File: config.mk
export PLATFORM = asap7
export DESIGN_NAME = fifo_uart_tx
export DESIGN_NICKNAME = d
export VERILOG_FILES = /design/src/rtl/fifo_uart_pkg.sv /design/src/rtl/uart_baud_tick.sv /design/src/rtl/fifo_uart_tx.sv
export SDC_FILE = /design/constraint.sdc
export NUM_CORES = 1
export LEC_CHECK = 0
export BUFFER_PORTS_ARGS = -buffer_cell BUFx2_ASAP7_75t_R
export CAP_MARGIN = 20
export CORE_MARGIN = 1.5
export CORE_UTILIZATION = 59
export CORNER = BC
export CTS_CLUSTER_DIAMETER = 25
export CTS_CLUSTER_SIZE = 12
export DETAILED_ROUTE_END_ITERATION = 10
export PLACE_DENSITY = 0.9
export RECOVER_POWER = 100
export SLEW_MARGIN = 10
export SYNTH_ARGS = -nofsm -noshare
export SYNTH_HDL_FRONTEND = slang
export SYNTH_HIERARCHICAL = 1
export SYNTH_MINIMUM_KEEP_SIZE = 0
export SYNTH_SLANG_ARGS = --single-unit
File: constraint.sdc
# times in ps, capacitances in fF
create_clock -name clk -period 320 [get_ports clk]
set_clock_uncertainty 20 [all_clocks]
set_input_delay 96 -clock clk [delete_from_list [all_inputs] [get_ports clk]]
set_output_delay 96 -clock clk [all_outputs]
set_load 1 [all_outputs]
File: src/rtl/fifo_uart_pkg.sv
`default_nettype none
// ============================================================================
//  Module   : fifo_uart_pkg
//  Purpose  : Shared types and constants for the FIFO-fed UART transmitter.
//  Revision : 1.0 - initial release
// ============================================================================
package fifo_uart_pkg;

   localparam int DATA_W = 8;

   // 3-bit state encoding of the transmit sequencer
   localparam logic [2:0] S_IDLE   = 3'd0;
   localparam logic [2:0] S_FETCH  = 3'd1;
   localparam logic [2:0] S_LOAD   = 3'd2;
   localparam logic [2:0] S_START  = 3'd3;
   localparam logic [2:0] S_DATA   = 3'd4;
   localparam logic [2:0] S_PARITY = 3'd5;
   localparam logic [2:0] S_STOP   = 3'd6;

   typedef enum logic [2:0] {
      ST_IDLE   = S_IDLE,
      ST_FETCH  = S_FETCH,
      ST_LOAD   = S_LOAD,
      ST_START  = S_START,
      ST_DATA   = S_DATA,
      ST_PARITY = S_PARITY,
      ST_STOP   = S_STOP
   } state_e;

   // Even parity: the bit that makes the total count of ones even
   function automatic logic even_parity(input logic [DATA_W-1:0] i_d);
      return ^i_d;
   endfunction

endpackage
`default_nettype wire

File: src/rtl/uart_baud_tick.sv
`default_nettype none
// ============================================================================
//  Module   : uart_baud_tick
//  Purpose  : Bit-period counter. Counts 0..CLKS_PER_BIT-1 and flags the last
//             cycle of each bit; held at zero while clr is high.
//  Revision : 1.0 - initial release
// ============================================================================
module uart_baud_tick #(
   parameter  int CLKS_PER_BIT = 16,
   localparam int CNT_W        = $clog2(CLKS_PER_BIT)
) (
   input  logic             clk,
   input  logic             rst,
   input  logic             clr,
   output logic             tick,
   output logic [CNT_W-1:0] count
);

   localparam logic [CNT_W-1:0] C_LAST = CNT_W'(CLKS_PER_BIT - 1);

   logic [CNT_W-1:0] r_count;
   logic             w_last;

   assign w_last = (r_count == C_LAST);
   assign tick   = w_last & ~clr;
   assign count  = r_count;

   // Free-running bit-period counter, wrapping at each bit boundary
   always_ff @(posedge clk or negedge rst) begin
      if (!rst) begin
         r_count <= '0;
      end else if (clr || w_last) begin
         r_count <= '0;
      end else begin
         r_count <= r_count + 1'b1;
      end
   end

endmodule
`default_nettype wire

File: src/rtl/fifo_uart_tx.sv
`default_nettype none
// ============================================================================
//  Module   : fifo_uart_tx
//  Purpose  : Drains bytes from a synchronous FIFO and sends each one as a
//             UART frame: start, 8 data bits LSB-first, optional even
//             parity, 1 or 2 stop bits. tx lags the sequencer state by one
//             cycle so that every line value comes straight from a flop.
//  Revision : 1.0 - initial release
// ============================================================================
module fifo_uart_tx
   import fifo_uart_pkg::*;
#(
   parameter int CLKS_PER_BIT = 16,
   parameter int PARITY_EN    = 0,
   parameter int STOP_BITS    = 1
) (
   input  logic              clk,
   input  logic              rst,
   input  logic              tx_en,
   input  logic              fifo_empty,
   input  logic [DATA_W-1:0] fifo_data,
   output logic              fifo_rd,
   output logic              tx,
   output logic              busy,
   output logic              tx_done
);

   localparam int               BAUD_W      = $clog2(CLKS_PER_BIT);
   localparam logic [BAUD_W-1:0] C_BAUD_LAST = BAUD_W'(CLKS_PER_BIT - 1);
   localparam logic [2:0]        C_STOP_LAST = 3'(STOP_BITS - 1);

   state_e            r_state;
   logic              r_tx;
   logic              r_fifo_rd;
   logic              r_busy;
   logic              r_tx_done;
   logic [2:0]        r_bit_cnt;
   logic [DATA_W-1:0] r_shift;
   logic              r_parity;

   logic              w_baud_clr;
   logic              w_tick;
   logic [BAUD_W-1:0] w_baud_count;
   logic              w_frame_end;

   // Hold the bit timer at zero until the start bit begins
   assign w_baud_clr  = (r_state == ST_IDLE) || (r_state == ST_FETCH) ||
                        (r_state == ST_LOAD);
   assign w_frame_end = (r_state == ST_STOP) && (r_bit_cnt == C_STOP_LAST) &&
                        (w_baud_count == C_BAUD_LAST);

   uart_baud_tick #(
      .CLKS_PER_BIT (CLKS_PER_BIT)
   ) u_baud (
      .clk   (clk),
      .rst   (rst),
      .clr   (w_baud_clr),
      .tick  (w_tick),
      .count (w_baud_count)
   );

   // Transmit sequencer with registered line, strobe and status outputs
   always_ff @(posedge clk or negedge rst) begin
      if (!rst) begin
         r_state   <= ST_IDLE;
         r_tx      <= 1'b1;
         r_fifo_rd <= 1'b0;
         r_busy    <= 1'b0;
         r_tx_done <= 1'b0;
         r_bit_cnt <= 3'd0;
         r_shift   <= '0;
         r_parity  <= 1'b0;
      end else begin
         r_fifo_rd <= 1'b0;
         r_tx_done <= 1'b0;
         case (r_state)
            ST_IDLE: begin
               r_tx <= 1'b1;
               if (tx_en && !fifo_empty) begin
                  r_state   <= ST_FETCH;
                  r_fifo_rd <= 1'b1;
                  r_busy    <= 1'b1;
               end
            end
            ST_FETCH: begin
               r_tx    <= 1'b1;
               r_state <= ST_LOAD;
            end
            // FIFO output is valid now, one cycle after the pop
            ST_LOAD: begin
               r_tx     <= 1'b1;
               r_shift  <= fifo_data;
               r_parity <= even_parity(fifo_data);
               r_state  <= ST_START;
            end
            ST_START: begin
               r_tx <= 1'b0;
               if (w_tick) begin
                  r_state <= ST_DATA;
               end
            end
            ST_DATA: begin
               r_tx <= r_shift[0];
               if (w_tick) begin
                  r_shift   <= r_shift >> 1;
                  r_bit_cnt <= r_bit_cnt + 3'd1;
                  if (r_bit_cnt == 3'd7) begin
                     r_state <= (PARITY_EN != 0) ? ST_PARITY : ST_STOP;
                  end
               end
            end
            ST_PARITY: begin
               r_tx <= r_parity;
               if (w_tick) begin
                  r_state <= ST_STOP;
               end
            end
            // Bit counter is reused to count stop bits; it is 0 on entry
            ST_STOP: begin
               r_tx <= 1'b1;
               if (w_frame_end) begin
                  r_state   <= ST_IDLE;
                  r_busy    <= 1'b0;
                  r_tx_done <= 1'b1;
                  r_bit_cnt <= 3'd0;
               end else if (w_tick) begin
                  r_bit_cnt <= r_bit_cnt + 3'd1;
               end
            end
            default: begin
               r_state <= ST_IDLE;
               r_tx    <= 1'b1;
               r_busy  <= 1'b0;
            end
         endcase
      end
   end

   assign tx      = r_tx;
   assign fifo_rd = r_fifo_rd;
   assign busy    = r_busy;
   assign tx_done = r_tx_done;

endmodule
`default_nettype wire

==> qor.json <==
{
  "drt-pass1-iter-count": 4,
  "netlist.area_leader.share_pct": 38.9,
  "mapped_cells": 154,
  "share_clk_of_total_power_pct": 11.6,
  "floorplan.rows": 22,
  "ir_drop_mv": 4.44,
  "die_width_microns": 9.16,
  "clock_tree.htree_level_count": 1,
  "max_cap_violations": 0,
  "route.layer.m2.wl_microns": 113,
  "final_cell_mix": "INVx1_ASAP7_75t_R (25), DFFASRHQNx1_ASAP7_75t_R (23), TIEHIx1_ASAP7_75t_R (23), BUFx2_ASAP7_75t_R (21)",
  "clock_tree_sinks": 23,
  "initial_utilization_pct": 61.8,
  "top_cell_family_by_delay_on_the_critical_path": "simple AND/OR/NAND/NOR gates",
  "min-delay-path-class": "reg2reg",
  "area_growth_syn_to_layout_pct": 10.9,
  "setup.worst_path.end_class": "flop",
  "total_leakage_power_nw": 12.0,
  "routed-wl-m3_microns": 197,
  "wl_m4_microns": 33,
  "arrival_time_reported_for_the_critical_path_endpoint_ps": 265,
  "number_of_input_and_output_port_buffers_inserted": 15,
  "clockRootBuffer": "BUFx2_ASAP7_75t_R",
  "netlist_cell_types": 34,
  "post_cts_resize_count": 0,
  "cts.path.max_buffers": 2,
  "detailroute.via_count": 1511,
  "filler_cell_count": 187,
  "postPlaceCellArea_sq_um": 24.7,
  "postRouteWirelength_microns": 360,
  "detailedPlacementHpwl_microns": 284,
  "drive_gt1_share_pct": 33.9,
  "setup.worst_path.class": "reg2reg",
  "synth_area_leaders": "DFFASRHQNx1_ASAP7_75t_R (39%), AO31x2_ASAP7_75t_R (7.3%), XNOR2x2_ASAP7_75t_R (5.7%), AO221x1_ASAP7_75t_R (5.2%), OA21x2_ASAP7_75t_R (5.0%)",
  "cts-buffers-inserted": 3,
  "post_cts_setup_buffers": 0,
  "yosysWarningCount": 33,
  "detail_route.drc_violations": 0,
  "timing.critical_path.required_ps": 323,
  "cts_tree": "done",
  "first_global_vias": 1377,
  "hold_violation_count_in_the_final_report": 0,
  "routed_wire_length_per_instance_microns": 1.57,
  "fin_area_sq_um": 24.9,
  "cp_max_fo": 8,
  "holdBufCountCts": 0,
  "crit_path_start_kind": "flop",
  "pin_count": 16,
  "drtAntennaViolNets": 0,
  "gpl.final_weighted_congestion": 0.486,
  "synthesis.area_per_instance_sq_um": 0.146,
  "layout.nets": 199,
  "timing.max_slew.rel_slack_pct": 74.6,
  "status": "finished clean",
  "max_slew.worst_pin.slew_ps": 81.1,
  "grt_setup_unrepaired": "false",
  "crit_top_cell": "OR3x1_ASAP7_75t_R",
  "die-area_sq_um": 83.9,
  "cellPowerDensity_nw_per_um2": 17100,
  "clk_latency_ps": 36,
  "insertedDiodeCount": 0,
  "crit_chain": "OR3x2, OR3x1, INVx1, INVx2, OR3x1, AOI21x1, OA21x2",
  "grt_max_degree": 24,
  "global_route.overflow_total": 0,
  "die_h_microns": 9.16,
  "power_frac_seq_pct": 40.6,
  "fmaxAchievable_mhz": 3820,
  "p_int_w": 0.000271,
  "worst-path-buf-inv": 2,
  "final_max_slew_viol_count": 0,
  "worst_path_max_delay_cell": "DFFASRHQNx1_ASAP7_75t_R",
  "critical_path.max_stage_delay_ps": 55,
  "synthesized_flop_and_latch_total": 23,
  "synth_largest_area_cell": "DFFASRHQNx1_ASAP7_75t_R",
  "vias_per_cell": 6.57,
  "number_of_violations_reported_at_the_end_of_detailed_routing_iteration_0": 27,
  "most_common_library_cell_in_the_layout_ignoring_fill_and_taps": "INVx1_ASAP7_75t_R",
  "worst_setup_hold_path_clk_slew_ps": 28,
  "p_sw_share_pct": 36.3,
  "final.setup.tns_ps": 0,
  "fin_crit_ps": 262,
  "synthesis.area_sq_um": 22.4,
  "total_global_route_track_usage_pct": 5.29,
  "fin_crit_sh_pct": 81.8,
  "setup_viol_count_final": 0,
  "seq_area_frac_synth_pct": 38.9,
  "grt_pass1_wl_microns": 591,
  "design.core.area_sq_um": 36.2,
  "p_sw_w": 0.000154,
  "combPwrFrac_pct": 47.9
}
[worst paths after layout]
path | from | to | slack (ps) | cells after the start
max in group asynchronous | rst | tx$_DFF_PN1_ | 198 | 1
worst min-delay path | r_shift[7]$_DFFE_PN0P_ | r_shift[7]$_DFFE_PN0P_ | 18 | 1
worst min register to register | r_shift[7]$_DFFE_PN0P_ | r_shift[7]$_DFFE_PN0P_ | 18 | 1
min in group asynchronous | rst | r_shift[4]$_DFFE_PN0P_ | 47 | 1
worst max-delay path | u_baud/count[0]$_DFF_PN0_ | r_shift[4]$_DFFE_PN0P_ | 58 | 7
worst max register to register | u_baud/count[0]$_DFF_PN0_ | r_shift[4]$_DFFE_PN0P_ | 58 | 7
[per-layer routing]
| layer | track usage, % | share of wire [%] | vias up |
|---|---|---|---|
| M1 | - | - | 568 |
| M2 | 9.91 | 31 | 827 |
| M5 | 2.47 | 4.2 | 0 |
| M3 | 11.8 | 55 | 99 |
| M4 | 1.43 | 9.2 | 17 |
| M7 | 0 | 0 | - |
| M6 | 0 | 0 | 0 |
[through the flow]
stage	power [W]	util, %	std cells	hold WS [ps]	setup slack, ps
after floorplan	0.000369	-	175	16.9	52.3
after global placement	0.000375	68.1	226	18.1	82.6
after detailed placement	0.000381	68.1	226	18.2	77.6
after CTS	0.000428	68.9	230	18.6	72.8
after global routing	0.000439	68.6	230	20.4	52.9
final	0.000425	68.6	230	18.5	58.1
[layout make-up]
class | count | area (sq um) | share of cell area (%)
Multi-Input combinational cell | 91 | 11.0 | 44.2
Timing Repair Buffer | 18 | 1.33 | 5.34
Tap cell | 44 | 1.28 | 5.16
Sequential cell | 23 | 8.72 | 35.1
Clock buffer | 4 | 0.292 | 1.17
Tie cell | 23 | 1.01 | 4.05
Inverter | 27 | 1.24 | 4.99
[cell families after synthesis]
| family | synth area share (%) |
|---|---|
| compound gates | 21.8 |
| xor+xnor | 8.65 |
| buf+inv | 11.6 |
| flops | 38.9 |
| other cells | 0.390 |
| simple gates | 18.7 |
[power groups by stage]
stage                     combinational (W)  sequential, W  clock (W)
after floorplan                    0.000196       0.000173          0
after global placement             0.000201       0.000174          0
after detailed placement           0.000204       0.000176          0
after CTS                          0.000205       0.000173  0.0000498
after global routing               0.000211       0.000174  0.0000532
final                              0.000204       0.000173  0.0000492
[cells in the mapped netlist]
cell / n
INVx2_ASAP7_75t_R: 2
XNOR2x2_ASAP7_75t_R: 8
AO221x1_ASAP7_75t_R: 8
BUFx2_ASAP7_75t_R: 3
OA211x2_ASAP7_75t_R: 1
AND3x2_ASAP7_75t_R: 1
AND3x1_ASAP7_75t_R: 7
AND4x1_ASAP7_75t_R: 3
AOI21x1_ASAP7_75t_R: 2
OR2x2_ASAP7_75t_R: 2
INVx4_ASAP7_75t_R: 1
AND2x2_ASAP7_75t_R: 4
BUFx3_ASAP7_75t_R: 3
AND5x1_ASAP7_75t_R: 1
OR4x1_ASAP7_75t_R: 11
OR3x2_ASAP7_75t_R: 2
BUFx6f_ASAP7_75t_R: 2
DFFASRHQNx1_ASAP7_75t_R: 23
AO32x1_ASAP7_75t_R: 1
INVx1_ASAP7_75t_R: 23
BUFx12f_ASAP7_75t_R: 1
NOR2x1_ASAP7_75t_R: 2
XOR2x2_ASAP7_75t_R: 3
XNOR2x1_ASAP7_75t_R: 1
OR3x1_ASAP7_75t_R: 6
BUFx4f_ASAP7_75t_R: 2
OAI21x1_ASAP7_75t_R: 2
INVx6_ASAP7_75t_R: 1
AO21x1_ASAP7_75t_R: 3
TIEHIx1_ASAP7_75t_R: 2
AND2x4_ASAP7_75t_R: 1
NAND2x1_ASAP7_75t_R: 4
AO31x2_ASAP7_75t_R: 7
OA21x2_ASAP7_75t_R: 11
[sequential cells by signal, summed over array words and instances, names as in the netlist]
signal and flops:
r_shift 8, u_baud/count 4, r_bit_cnt 3, r_state 3, busy 1, fifo_rd 1
r_parity 1, tx 1, tx_done 1
No activity file was read; power rests on OpenSTA's default activity.
